$ cat src/rtl/sobel_pair_pipe.sv
// sobel_pair_pipe: three-stage Sobel gradient engine producing two edge
// pixels per 3x4 window. All stages advance together under a single
// valid/ready enable, so a stalled consumer freezes the whole pipeline.
module sobel_pair_pipe #(
    parameter int THRESH = 0,
    parameter int PIX_W  = 20
) (
    input  logic             clk,
    input  logic             n_rst,
    input  logic             in_valid,
    output logic             in_ready,
    input  logic [95:0]      in_window,
    input  logic [PIX_W-1:0] in_pixnum,
    output logic             out_valid,
    input  logic             out_ready,
    output logic [15:0]      out_wdata,
    output logic [PIX_W-1:0] out_pixnum,
    input  logic             clr,
    output logic [PIX_W-1:0] pair_count,
    output logic             busy
);

    localparam logic [10:0] THR = 11'(THRESH);

    // Byte at row r, column c of the window.
    function automatic logic [7:0] px(input logic [95:0] w, input int r, input int c);
        return w[32*r+8*c +: 8];
    endfunction

    // 1-2-1 weighted sum of three bytes; at most 1020, fits 10 bits.
    function automatic logic [9:0] wsum(input logic [7:0] a, input logic [7:0] b,
                                        input logic [7:0] c);
        return 10'(a) + {1'b0, b, 1'b0} + 10'(c);
    endfunction

    logic                   adv;
    logic                   s1_valid;
    logic                   s2_valid;
    logic [PIX_W-1:0]       s1_pixnum;
    logic [PIX_W-1:0]       s2_pixnum;
    logic [1:0][9:0]        s1_l, s1_r, s1_t, s1_b;
    logic [1:0][9:0]        s1_l_d, s1_r_d, s1_t_d, s1_b_d;
    logic [1:0][9:0]        s2_ax, s2_ay;
    logic [1:0][9:0]        s2_ax_d, s2_ay_d;
    logic [15:0]            res_d;

    // The pipeline moves whenever the output slot is empty or being drained.
    assign adv      = ~out_valid | out_ready;
    assign in_ready = adv;
    assign busy     = s1_valid | s2_valid | out_valid;

    // Column and row sums for centres c=1 (k=0) and c=2 (k=1).
    always_comb begin
        for (int k = 0; k < 2; k++) begin
            s1_l_d[k] = wsum(px(in_window, 0, k),     px(in_window, 1, k),     px(in_window, 2, k));
            s1_r_d[k] = wsum(px(in_window, 0, k + 2), px(in_window, 1, k + 2), px(in_window, 2, k + 2));
            s1_t_d[k] = wsum(px(in_window, 0, k),     px(in_window, 0, k + 1), px(in_window, 0, k + 2));
            s1_b_d[k] = wsum(px(in_window, 2, k),     px(in_window, 2, k + 1), px(in_window, 2, k + 2));
        end
    end

    // Signed gradients and their magnitudes (|G| <= 1020 fits 10 bits).
    always_comb begin
        logic signed [10:0] gx;
        logic signed [10:0] gy;
        // NOTE: every combinational output gets a default before any
        // conditional assignment, so no path can leave it unassigned (latch).
        gx      = '0;
        gy      = '0;
        s2_ax_d = '0;
        s2_ay_d = '0;
        for (int k = 0; k < 2; k++) begin
            gx = signed'({1'b0, s1_r[k]}) - signed'({1'b0, s1_l[k]});
            gy = signed'({1'b0, s1_b[k]}) - signed'({1'b0, s1_t[k]});
            s2_ax_d[k] = gx[10] ? 10'(-gx) : gx[9:0];
            s2_ay_d[k] = gy[10] ? 10'(-gy) : gy[9:0];
        end
    end

    // Magnitude to output byte: saturate, or binarise against THRESH.
    always_comb begin
        logic [10:0] mag;
        mag   = '0;
        res_d = '0;
        for (int k = 0; k < 2; k++) begin
            mag = 11'(s2_ax[k]) + 11'(s2_ay[k]);
            if (THRESH != 0) begin
                res_d[8*k +: 8] = (mag >= THR) ? 8'hFF : 8'h00;
            end else begin
                res_d[8*k +: 8] = (mag > 11'd255) ? 8'hFF : mag[7:0];
            end
        end
    end

    // Valid bits and output registers: cleared by reset, shifted on adv.
    always_ff @(posedge clk or negedge n_rst) begin
        // NOTE: sequential state uses non-blocking assignments so every
        // stage samples the pre-edge value of the stage before it.
        if (!n_rst) begin
            s1_valid   <= 1'b0;
            s2_valid   <= 1'b0;
            out_valid  <= 1'b0;
            out_wdata  <= '0;
            out_pixnum <= '0;
        end else if (adv) begin
            s1_valid  <= in_valid;
            s2_valid  <= s1_valid;
            out_valid <= s2_valid;
            if (s2_valid) begin
                out_wdata  <= res_d;
                out_pixnum <= s2_pixnum;
            end
        end
    end

    // Intermediate datapath registers, qualified only by their valid bits.
    always_ff @(posedge clk) begin
        // NOTE: these carry no reset; nothing downstream uses them unless the
        // matching valid bit is set, and that bit is reset.
        if (adv) begin
            s1_l      <= s1_l_d;
            s1_r      <= s1_r_d;
            s1_t      <= s1_t_d;
            s1_b      <= s1_b_d;
            s1_pixnum <= in_pixnum;
            s2_ax     <= s2_ax_d;
            s2_ay     <= s2_ay_d;
            s2_pixnum <= s1_pixnum;
        end
    end

    // Consumed-result counter; clr takes priority over a transfer.
    always_ff @(posedge clk or negedge n_rst) begin
        if (!n_rst) begin
            pair_count <= '0;
        end else if (clr) begin
            pair_count <= '0;
        end else if (out_valid && out_ready) begin
            pair_count <= pair_count + PIX_W'(1);
        end
    end

endmodule

$ cat config.mk
export PLATFORM = ihp-sg13g2
export DESIGN_NAME = sobel_pair_pipe
export DESIGN_NICKNAME = d
export VERILOG_FILES = /design/src/rtl/sobel_pair_pipe.sv
export SDC_FILE = /design/constraint.sdc
export NUM_CORES = 1
export LEC_CHECK = 0
export ABC_AREA = 0
export BUFFER_PORTS_ARGS = -buffer_cell sg13g2_buf_2
export CELL_PAD_IN_SITES_DETAIL_PLACEMENT = 1
export CELL_PAD_IN_SITES_GLOBAL_PLACEMENT = 1
export CORE_UTILIZATION = 43
export CTS_BUF_LIST = sg13g2_buf_16
export CTS_CLUSTER_SIZE = 6
export DETAILED_ROUTE_END_ITERATION = 6
export PLACE_DENSITY = 0.79
export SYNTH_ARGS = -nofsm -noshare
export SYNTH_HDL_FRONTEND = slang
export SYNTH_SLANG_ARGS = --single-unit
$ cat constraint.sdc
create_clock -name clk -period 2.1 [get_ports clk]
set_input_delay 0.21 -clock clk [delete_from_list [all_inputs] [get_ports clk]]
set_output_delay 0.21 -clock clk [all_outputs]
set_load 0.05 [all_outputs]
Word level (Yosys, flattened, before mapping)

Cells that the tools add are included.

$add $sub $neg: 27
$lt $le $gt $ge: 2
Muxes and demuxes: 8
Bitwise logic cells: 4
Reduce and logical (&&, ||, !) cells: 3

Operators by type and width:

| operator              | count |
|---|---|
| $add 10x8->10         | 8 |
| $add 8x9->10          | 8 |
| $sub 10x10->11        | 4 |
| $mux 10               | 4 |
| $mux 20               | 2 |
| $neg 10->10           | 4 |
| $add 10x10->11        | 2 |
| $gt 11x8->1 const B   | 2 |
| $add 20x1->20 const B | 1 |
| $mux 8                | 2 |
| $or 1x1->1            | 3 |
| $reduce_and 2->1      | 1 |
| $reduce_bool 2->1     | 1 |
| $logic_and 1x1->1     | 1 |
| $not 1->1             | 1 |

Flip-flop bits (word level): 219
Input bits: 121
Output and inout bits: 59
Logic and storage cells: 64

Longest topological paths before layout

Gate-level depths: netlist of run 1.

Depth in word-level cells: 3
Mapped depth: 18
Mapped depth without buffers: 11

Worst setup path after synthesis of run 1

No wires, ideal clock.

Kind: register to register
Start point: register pair_count[0]
End point: register pair_count[19]
Setup time: 0.122 ns
Arrival: 1.978 ns
Path slack: 0.000 ns
Stages on the path, launching flop included: 15
Cells stage by stage: dfrbpq_1 > buf_2 > nand3_1 > nor3_2 > nand4_1 > nor2_1 > and2_1 > buf_2 > nand4_1 > nor2_1 > and4_1 > buf_2 > nand3_1 > xor2_1 > nor2_1

Longest elaborated chain between the ends: 3

Ends and longest elaborated chain:

| element                | line | source |
|---|---|---|
| from (decl)            | 19   | `output logic [PIX_W-1:0] pair_count,` |
| from (signal assigned) | 139  | `pair_count <= pair_count + PIX_W'(1);` |
| $add 20x1->20          | 139  |  |
| $mux 20                | 138  | `end else if (out_valid && out_ready) begin` |
| $mux 20                | 136  | `end else if (clr) begin` |

No other way between the ends. The select of a mux whose other input is x is not followed.
A chain may end at the register's enable or synchronous reset.

Worst setup path in the final report of run 1

Start point: register s1_b[0] (netlist bit)
End point: register s2_ay[8] (netlist bit)

Longest elaborated chain between the ends: 3

Ends and longest elaborated chain:

| element                | line | source |
|---|---|---|
| from (decl)            | 41   | `logic [1:0][9:0] s1_l, s1_r, s1_t, s1_b;` |
| from (signal assigned) | 124  | `s1_b <= s1_b_d;` |
| $sub 10x10->11 (*)     | 74   | `gy = signed'({1'b0, s1_b[k]}) - signed'({1'b0, s1_t[k]});` |
| $neg 10->10            | 76   | `s2_ay_d[k] = gy[10] ? 10'(-gy) : gy[9:0];` |
| $mux 10 (*)            | 76   |  |
| to (signal assigned)   | 127  | `s2_ay <= s2_ay_d;` |
| to (decl)              | 43   | `logic [1:0][9:0] s2_ax, s2_ay;` |

Mark *: on every way between the ends. The rest lies on a longest branch, timed or not.

==> results of run 1 <==
## metrics by stage
stage | total power (uW) | hold WS, ns | setup WS (ns)
final | 23200 | 0.110 | 0.0818
after global routing | 24600 | 0.0774 | -0.0473
after CTS | 23100 | 0.0757 | 0.0201
after detailed placement | 18100 | 0.279 | -0.137
after global placement | 17600 | 0.271 | -0.0576
after floorplan | 15600 | 0.263 | 0.000126
## layer usage
layer	share of wire	wire length, microns	vias up	track usage
Metal3	0.41	34600	451	0.154
Metal4	0.035	2920	4	0.00416
Metal5	0.00025	21	-	0
Metal1	-	-	9518	-
Metal2	0.55	46200	8499	0.271
## cells in the final DEF, fill, tap and decap left out, types with 21 or more instances in the layout
| cell type | count |
|---|---|
| nor2b_1 | 46 |
| or2_1 | 52 |
| mux2_1 | 84 |
| and2_1 | 58 |
| xor2_1 | 66 |
| a221oi_1 | 24 |
| a21oi_1 | 248 |
| dfrbpq_1 | 216 |
| a21o_1 | 49 |
| buf_2 | 211 |
| nand4_1 | 66 |
| nand2b_1 | 73 |
| o21ai_1 | 180 |
| a22oi_1 | 61 |
| nor3_1 | 62 |
| inv_1 | 94 |
| tiehi | 160 |
| xnor2_1 | 248 |
| and4_1 | 21 |
| and3_1 | 23 |
| nor2_1 | 252 |
| nand3_1 | 79 |
| buf_1 | 281 |
| buf_16 | 49 |
| nand2_1 | 175 |
## logic make-up (layout without fill, tap and decap cells)
| kind of cell | after synthesis | after routing |
|---|---|---|
| and+or+nand+nor | 978 | 978 |
| xor gates and xnor gates | 314 | 314 |
| buffers and inverters | 454 | 660 |
| AOI/OAI and AO/OA | 581 | 581 |
| muxes | 84 | 84 |
| DFF | 219 | 219 |
| other | 1 | 160 |
## state kept, by name (all words and copies together), names as in the netlist, 20 cells and up
name	count
s2_pixnum	20
s1_l	20
s1_pixnum	20
s2_ax	20
out_pixnum	20
s1_t	20
s1_r	20
pair_count	20
s1_b	20
s2_ay	20
## power by group through the flow
stage                     logic [uW]  registers, uW  clock network, uW
final                           9730           8590               4880
after global routing           10700           8770               5110
after CTS                       9540           8610               4930
after detailed placement        9450           8630                  0
after global placement          9080           8550                  0
after floorplan                 7010           8570                  0
## final cells by class
| class | count | area (sq um) |
|---|---|---|
| clock inverter | 1 | 10.9 |
| multi-input combinational | 1957 | 20600 |
| clock buffer | 49 | 2220 |
| timing repair buffer | 516 | 4430 |
| sequential | 219 | 10700 |
| tie | 160 | 1160 |
| fill | 5794 | 39800 |
| inverter | 94 | 512 |
## worst max-delay path, stage by stage (launching register included)
cell and delay, ns:
dfrbpq_2 0.19, nand2b_1 0.10, a221oi_1 0.20, buf_1 0.12
buf_1 0.07, nor3_2 0.05, xnor2_1 0.13, or3_1 0.16
a221oi_1 0.34, nor2b_1 0.11, o21ai_1 0.10, mux2_1 0.12
xnor2_1 0.07, o21ai_1 0.10
## repair_timing
| action | CTS | global route |
|---|---|---|
| pin swaps | 1 | 24 |
| resized for setup | 1 | 29 |
| setup buffers | 1 | 25 |
| endpoints found under the setup margin | 2 | 47 |
## path summary, 6_finish.rpt
kind                               from        endpoint  slack, ns  cells after the start
setup / recovery                s1_b[0]        s2_ay[8]       0.08                     13
setup reg to reg                s1_b[0]        s2_ay[8]       0.08                     13
hold reg to reg            out_wdata[7]    out_wdata[7]       0.28                      2
max in group asynchronous         n_rst   out_wdata[15]       1.36                      3
min in group asynchronous         n_rst  pair_count[13]       0.21                      1
hold / removal                      clr   pair_count[4]       0.11                      2
==> run metrics, run 1 <==
outcome complete, no violations; switching pwr 7880 uW; XOR/XNOR Fraction of Synth Area 0.131; combinational power share 0.419; DIE AREA 0.102 sq mm; final-stage net count 3115; fraction of the mapped netlist area in simple logic gates 0.248; Distinct cells, synth 36; vias per inst 6.17; Core Area 0.0795 sq mm; post-synthesis mux area share 0.0437; switch share 0.340; CP Max Fanout 5; via count 18472; Port Buffers 179; Worst slew margin 0.842; DRT antenna net count 0; syn_area_per_cell 13.3 sq um; fmax 496 MHz; H-tree depth 3; CP Capture Type register; gr ovfl total 0; Post-Synthesis Cells 2631; worst vdd ir 18.1 mV; Tot GR Track Use 0.104; CTS tree done; clock share of power 0.210; post-synthesis compound-gate area fraction 0.165; Setup TNS 0 ns; chip width 320 microns; Primary FF master, synth dfrbpq_1; Pwr Density 585 mW/mm^2; Post-Place Cells 2920; hold crit path type in2reg; DRT Pass-1 Iters 5; CP Launch Type register; max_cap viols 0; critical path type reg2reg; Initial DRC Count 963; Area after DPL 0.0371 sq mm; cell area after synthesis 0.0349 sq mm; unrepaired setup endpoints after global routing true; Internal Pwr Total 15300 uW; CP Data Arrival Time 2.15 ns; count leader, synth a21oi_1; Yosys Warn Count 1; initial antenna violation count 0; CTS clock-pin slew for the worst setup and hold paths 0.02 ns; DP HPWL 68800 microns; leakage power 2.39 uW; largest net degree at the start of global routing 9; CP required 2.23 ns; fin. max-slew vios 0; CTS buffer count 46; DRC 0; share of the synthesized area in the top cell type 0.307; first-pass GRT wire length 129000 microns; drt wl/cell 27.9 microns; Syn-to-layout area delta 13.7%; Skew-Pair Late Insertion Delay 0.26 ns; main combinational cell family by area after synthesis simple AND/OR/NAND/NOR gates; clock sinks 219; Post-CTS Hold Buffers 0; root buf cell buf_16; tap cells 0; pins over their fanout limit 0; share of layout cells above drive strength 1 0.111; Final Cell Area 0.0397 sq mm; Synth area leaders dfrbpq_1 (31%), xnor2_1 (10%), a21oi_1 (6.7%), buf_1 (5.3%), nor2_1 (5.3%); Final min period 2.02 ns; gp weighted congestion 0.514; Max Buffers Root-to-Sink 3; IO Pins 180; Finished Layout Cells 2996; antenna cells 0; final hold vios 0; DIE HEIGHT 320 microns; Seq pwr share 0.370; vias in the first global route 18771; Final setup viols 0; Worst Max-Slew Pin Slew 0.396 ns; Total Wirelength 83700 microns; final cell utilization of the core 0.499; top cells by instance count after synthesis a21oi_1 (257), buf_1 (254), nor2_1 (254); sequential cell area fraction in the yosys report 0.307; Initial Utilization 0.439; Core Rows 74; Final period util 0.961; Seq cells post-synth 219; Synth area leader dfrbpq_1; Final Skew 0.00365 ns
No activity file was read; power rests on OpenSTA's default activity.
==> run 2: changes to the inputs <==
--- a/config.mk
+++ b/config.mk
@@ -6,7 +6,7 @@
 export NUM_CORES = 1
 export LEC_CHECK = 0
 export ABC_AREA = 0
-export BUFFER_PORTS_ARGS = -buffer_cell sg13g2_buf_2
+export BUFFER_PORTS_ARGS = -buffer_cell sg13g2_buf_4
 export CELL_PAD_IN_SITES_DETAIL_PLACEMENT = 1
 export CELL_PAD_IN_SITES_GLOBAL_PLACEMENT = 1
 export CORE_UTILIZATION = 43
==> run metrics, run 2 (synthesis results as in run 1) <==
chip width 320 microns (unchanged); Initial Utilization 0.439 (unchanged); final hold vios 0 (unchanged); CP Launch Type register; Worst slew margin 0.852 (+0.00962); Worst Hold End pair_count[7]; via count 18459 (-0.070%); Core Rows 74 (unchanged); worst vdd ir 14.5 mV (-20%); Worst Hold Depth 2 (unchanged); H-tree depth 3 (unchanged); final-stage net count 3097 (-0.58%); Max Buffers Root-to-Sink 3 (unchanged); CTS buffer count 46 (unchanged); Pwr Density 576 mW/mm^2 (-1.6%); CP Data Arrival Time 2.20 ns (+0.05 ns); register-to-register setup slack 0.04 ns (-0.04 ns); Skew-Pair Late Insertion Delay 0.26 ns (about the same); fin. max-slew vios 0 (unchanged); outcome complete, no violations; share of layout cells above drive strength 1 0.109 (-0.00168); CTS tree done; first-pass GRT wire length 129000 microns (+0.36%); Port Buffers 179 (unchanged); DRT antenna net count 0 (unchanged); Final Cell Area 0.0405 sq mm (+2.2%); largest net degree at the start of global routing 9 (unchanged); CP Capture Type register; DRC 0 (unchanged); unrepaired setup endpoints after global routing true; pins over their fanout limit 0 (unchanged); leakage power 2.37 uW (-1.0%); gr ovfl total 0 (unchanged); gp weighted congestion 0.515 (+0.27%); DP HPWL 69200 microns (+0.61%); Final min period 2.06 ns (+0.0437 ns); Total Wirelength 83500 microns (-0.30%); antenna cells 0 (unchanged); vias in the first global route 18706 (-0.35%); Syn-to-layout area delta 16.1%; Power Total 23300 uW (+0.52%); drt wl/cell 28.0 microns (+0.30%); Reg2Reg Depth 13 (unchanged); Layout fillers 5722 (-1.2%); Core Area 0.0795 sq mm (unchanged); tap cells 0 (unchanged); Area after DPL 0.0380 sq mm (+2.6%); worst r2r src s1_b[0]; fmax 485 MHz (-2.1%); Worst Max-Slew Pin Slew 0.372 ns (-0.0241 ns); Tot GR Track Use 0.105 (+0.000619); CP required 2.23 ns (about the same); Final setup viols 0 (unchanged); critical path type reg2reg; most common cell after layout, fill and taps aside buf_1; Post-CTS Hold Buffers 0 (unchanged); max_cap viols 0 (unchanged); hold crit path type in2reg; Final period util 0.982 (+0.0208); Initial DRC Count 1159 (+20%); DIE HEIGHT 320 microns (unchanged); Final Skew 0.00870 ns (+0.00505 ns); DIE AREA 0.102 sq mm (unchanged); vias per inst 6.20 (+0.53%); DRT Pass-1 Iters 5 (unchanged); Finished Layout Cells 2978 (-0.60%); most frequent cells in the layout buf_1 (264), nor2_1 (249), a21oi_1 (249); Post-Place Cells 2914 (-0.21%); worst hold start clr; IO Pins 180 (unchanged); worst r2r dst s2_ay[2]; CP Max Fanout 7 (+2); clock sinks 219 (unchanged); CTS clock-pin slew for the worst setup and hold paths 0.02 ns (about the same); initial antenna violation count 0 (unchanged); root buf cell buf_16
## run 2: per-stage QoR
stage           util  hold WS, ns  worst slack (ns)  setup TNS (ns)
2_1_floorplan      -        0.263          0.000126               0
3_3_place_gp   0.478        0.277           -0.0795          -0.333
3_5_place_dp   0.478        0.281            -0.152           -1.89
4_1_cts        0.507       0.0530            0.0148               0
5_1_grt        0.510       0.0480            -0.104          -0.386
6_report       0.510       0.0932            0.0381               0
## run 2: worst max path at each step
stage | to | from | cells after the start | slack (ns)
floorplan | pair_count[19] | pair_count[0] | 14 | 0.0001
global placement | s1_r[7] | in_window[81] | 14 | -0.08
detailed placement | s1_b[17] | in_window[90] | 13 | -0.15
CTS | s2_ay[2] | s1_b[0] | 13 | 0.01
global route | s2_ay[2] | s1_b[0] | 13 | -0.10
finish | s2_ay[2] | s1_b[0] | 13 | 0.04
## run 2: timing repair
action,4_1_cts,5_1_grt
setup buffers,2,13
pin swaps,1,26
resized for setup,0,24
endpoints found under the setup margin,3,43
## run 2: report_power, final
part | internal (uW) | total [uW] | switching (uW)
clock | 3390 | 4850 | 1460
sequential | 7670 | 8600 | 929
combinational | 4410 | 9870 | 5470
total | 15500 | 23300 | 7850
## run 2: cell type report
cell class                 instances  area [sq um]  area share
inverter                          94           512      0.0126
clock inverter                     1          10.9    0.000269
multi-input combinational       1957         20600       0.508
sequential                       219         10700       0.265
clock buffer                      49          2220      0.0549
tie                              160          1160      0.0287
timing repair buffer             498          5310       0.131
## run 2: critical path, stage by stage, from the launching register on
cell,delay [ns]
dfrbpq_2,0.20
nand2b_1,0.11
a221oi_1,0.17
buf_2,0.13
or4_1,0.11
nand4_1,0.18
a21o_1,0.16
and4_1,0.11
nor4_2,0.14
a22oi_1,0.13
buf_8,0.12
mux2_1,0.15
xnor2_1,0.13
a21oi_2,0.09
## run 2: layer usage
| metal | up-vias | GRT usage | routed length [microns] |
|---|---|---|---|
| Metal4 | 6 | 0.00191 | 2670 |
| Metal5 | - | 0 | 23 |
| Metal3 | 434 | 0.155 | 34500 |
| Metal1 | 9474 | - | - |
| Metal2 | 8545 | 0.274 | 46300 |
==> run 3: changes to the inputs <==
==> constraint.sdc (replaced) <==
create_clock -name clk -period 2.1 [get_ports clk]
set_input_delay 0.315 -clock clk [delete_from_list [all_inputs] [get_ports clk]]
set_output_delay 0.315 -clock clk [all_outputs]
set_load 0.05 [all_outputs]
==> run metrics, run 3 (synthesis results as in run 1) <==
outcome complete, no violations; Initial DRC Count 1161 (+0.17%); tap cells 0 (unchanged); unrepaired setup endpoints after global routing true; vias in the first global route 18968 (+1.4%); Metal2 Track Usage GR 0.280 (+0.00537); Post-Place Cells 3015 (+3.5%); Power Total 23500 uW (+0.68%); Crit path top cell by count nand4_1; pins over their fanout limit 0 (unchanged); Final Skew 0.00988 ns (+0.00119 ns); cell family with most CP delay buffers and inverters; switching pwr 7920 uW (+0.77%); gp weighted congestion 0.512 (-0.54%); Skew-Pair Late Insertion Delay 0.27 ns (about the same); most common cell after layout, fill and taps aside buf_1; Max Buffers Root-to-Sink 3 (unchanged); antenna cells 0 (unchanged); Setup TNS 0 ns (unchanged); Buf/Inv on CP 7 (+5); Core Area 0.0795 sq mm (unchanged); worst hold start clr; register-to-register setup slack 0.12 ns (+0.08 ns); Port Buffers 179 (unchanged); max_cap viols 0 (unchanged); CP Launch Type primary input; multi-input logic area 0.0206 sq mm (+0.23%); Post-CTS Hold Buffers 0 (unchanged); Worst Setup SP in_window[18]; cell at the slowest stage of the critical path nand4_1; Syn-to-layout area delta 19.1%; worst vdd ir 28.9 mV (+100%); CP Data Arrival Time 2.20 ns (about the same); critical path type in2reg; GR Layer Usage Metal4 0.00275 (+0.000832); via count 18798 (+1.8%); CP Capture Type register; drt wl/cell 27.6 microns (-1.5%); clock share of power 0.208 (about the same); DIE AREA 0.102 sq mm (unchanged); Tot GR Track Use 0.106 (+0.00149); Worst Max-Slew Pin Slew 0.387 ns (+0.0154 ns); gr ovfl total 0 (unchanged); CTS buffer count 46 (unchanged); Final period util 0.981 (about the same); clock sinks 219 (unchanged); Core Rows 74 (unchanged); leakage power 2.30 uW (-2.8%); Initial Utilization 0.439 (unchanged); final cell utilization of the core 0.523 (+0.0131); fin. max-slew vios 0 (unchanged); CTS clock-pin slew for the worst setup and hold paths 0.02 ns (about the same); Worst Setup EP s1_t[7]; DRC 0 (unchanged); fmax 485 MHz (about the same); Final Cell Area 0.0416 sq mm (+2.6%); worst r2r dst s2_ax[14]; register area 0.0107 sq mm (about the same); Total Wirelength 85600 microns (+2.5%); first-pass GRT wire length 131000 microns (+1.7%); chip width 320 microns (unchanged); CP required 2.23 ns (about the same); Reg2Reg Depth 13 (unchanged); switch share 0.337 (about the same); IO Pins 180 (unchanged); initial antenna violation count 0 (unchanged); largest net degree at the start of global routing 9 (unchanged); Final min period 2.06 ns (-0.00111 ns); hold crit path type in2reg; root buf cell buf_16; CTS tree done; DIE HEIGHT 320 microns (unchanged); final-stage net count 3218 (+3.9%); vias per inst 6.07 (-2.1%); DRT Pass-1 Iters 5 (unchanged); DRT antenna net count 0 (unchanged); Layout fillers 5726 (+0.070%); CP max stage delay 0.18 ns (-0.02 ns); DP HPWL 70100 microns (+1.3%); Worst slew margin 0.846 (-0.00615); Internal Pwr Total 15600 uW (+0.64%); CP Max Fanout 7 (unchanged); share of layout cells above drive strength 1 0.120 (+0.0102); H-tree depth 3 (unchanged); final hold vios 0 (unchanged); Final setup viols 0 (unchanged); worst r2r src s1_r[10]; Seq pwr share 0.367 (-0.002); Area after DPL 0.0388 sq mm (+2.1%); Pwr Density 565 mW/mm^2 (-1.8%); gr busiest metal Metal2; worst path cell trace buf_4 > xnor2_1 > buf_2 > buf_1 > nand4_1 > and3_1 > buf_1 > nand4_1 > buf_2 > a21oi_2 > o21ai_1 > buf_2 > nand3_1 > buf_1 > a22oi_1 > nand4_1 > nand4_1; GRT Metal3 Usage 0.156 (+0.000395); combinational power share 0.425 (+0.002); Finished Layout Cells 3099 (+4.1%); most frequent cells in the layout buf_1 (353), nor2_1 (253), xnor2_1 (248); WP depth 17 (+4)
## run 3: metal layers
metal   part of all wire  wire length, microns
Metal5                 0                     0
Metal2              0.56                 48000
Metal4             0.031                  2640
Metal3              0.41                 34900
## run 3: worst min path at each step
stage | endpoint | slack (ns) | depth (start not counted)
6_report | pair_count[4] | 0.21 | 2
5_1_grt | pair_count[4] | 0.15 | 2
4_1_cts | pair_count[4] | 0.17 | 2
3_5_place_dp | out_wdata[7] | 0.28 | 2
3_3_place_gp | s2_ay[8] | 0.28 | 2
2_1_floorplan | s2_ax[9] | 0.26 | 2
## run 3: power groups by stage
stage / combinational [uW] / sequential [uW] / clock (uW)
floorplan: 7010 / 8570 / 0
global placement: 9370 / 8570 / 0
detailed placement: 9730 / 8650 / 0
CTS: 9830 / 8630 / 4920
global route: 11000 / 8790 / 5080
finish: 9980 / 8620 / 4880
## run 3: what timing repair did
item / in CTS / in global routing
setup endpoints to repair: 1 / 58
pin swaps: 1 / 56
gates resized for setup: 0 / 45
setup buffers: 2 / 32
## run 3: layout make-up
class	count	share of cell area
clock inverters	1	0.000262
tie cells	160	0.0279
clock buffers	49	0.0535
repair buffers	619	0.152
inverters	94	0.0124
flip-flops and latches	219	0.258
multi-input cells	1957	0.496
## run 3: worst register-to-register path: stages, from the launching register on
cell	delay (ns)
dfrbpq_1	0.20
nand2b_1	0.13
o21ai_1	0.16
buf_2	0.13
a21oi_2	0.09
a22oi_1	0.21
o21ai_1	0.12
a21o_1	0.14
a21oi_1	0.10
nor2_1	0.08
buf_8	0.10
mux2_1	0.14
xor2_1	0.16
a21oi_1	0.10
## run 3: stage by stage
stage | setup slack (ns) | hold slack (ns)
after floorplan | -0.0615 | 0.263
after global placement | -0.166 | 0.277
after detailed placement | -0.230 | 0.282
after CTS | 0.0179 | 0.171
after global routing | -0.0634 | 0.149
final | 0.0392 | 0.210
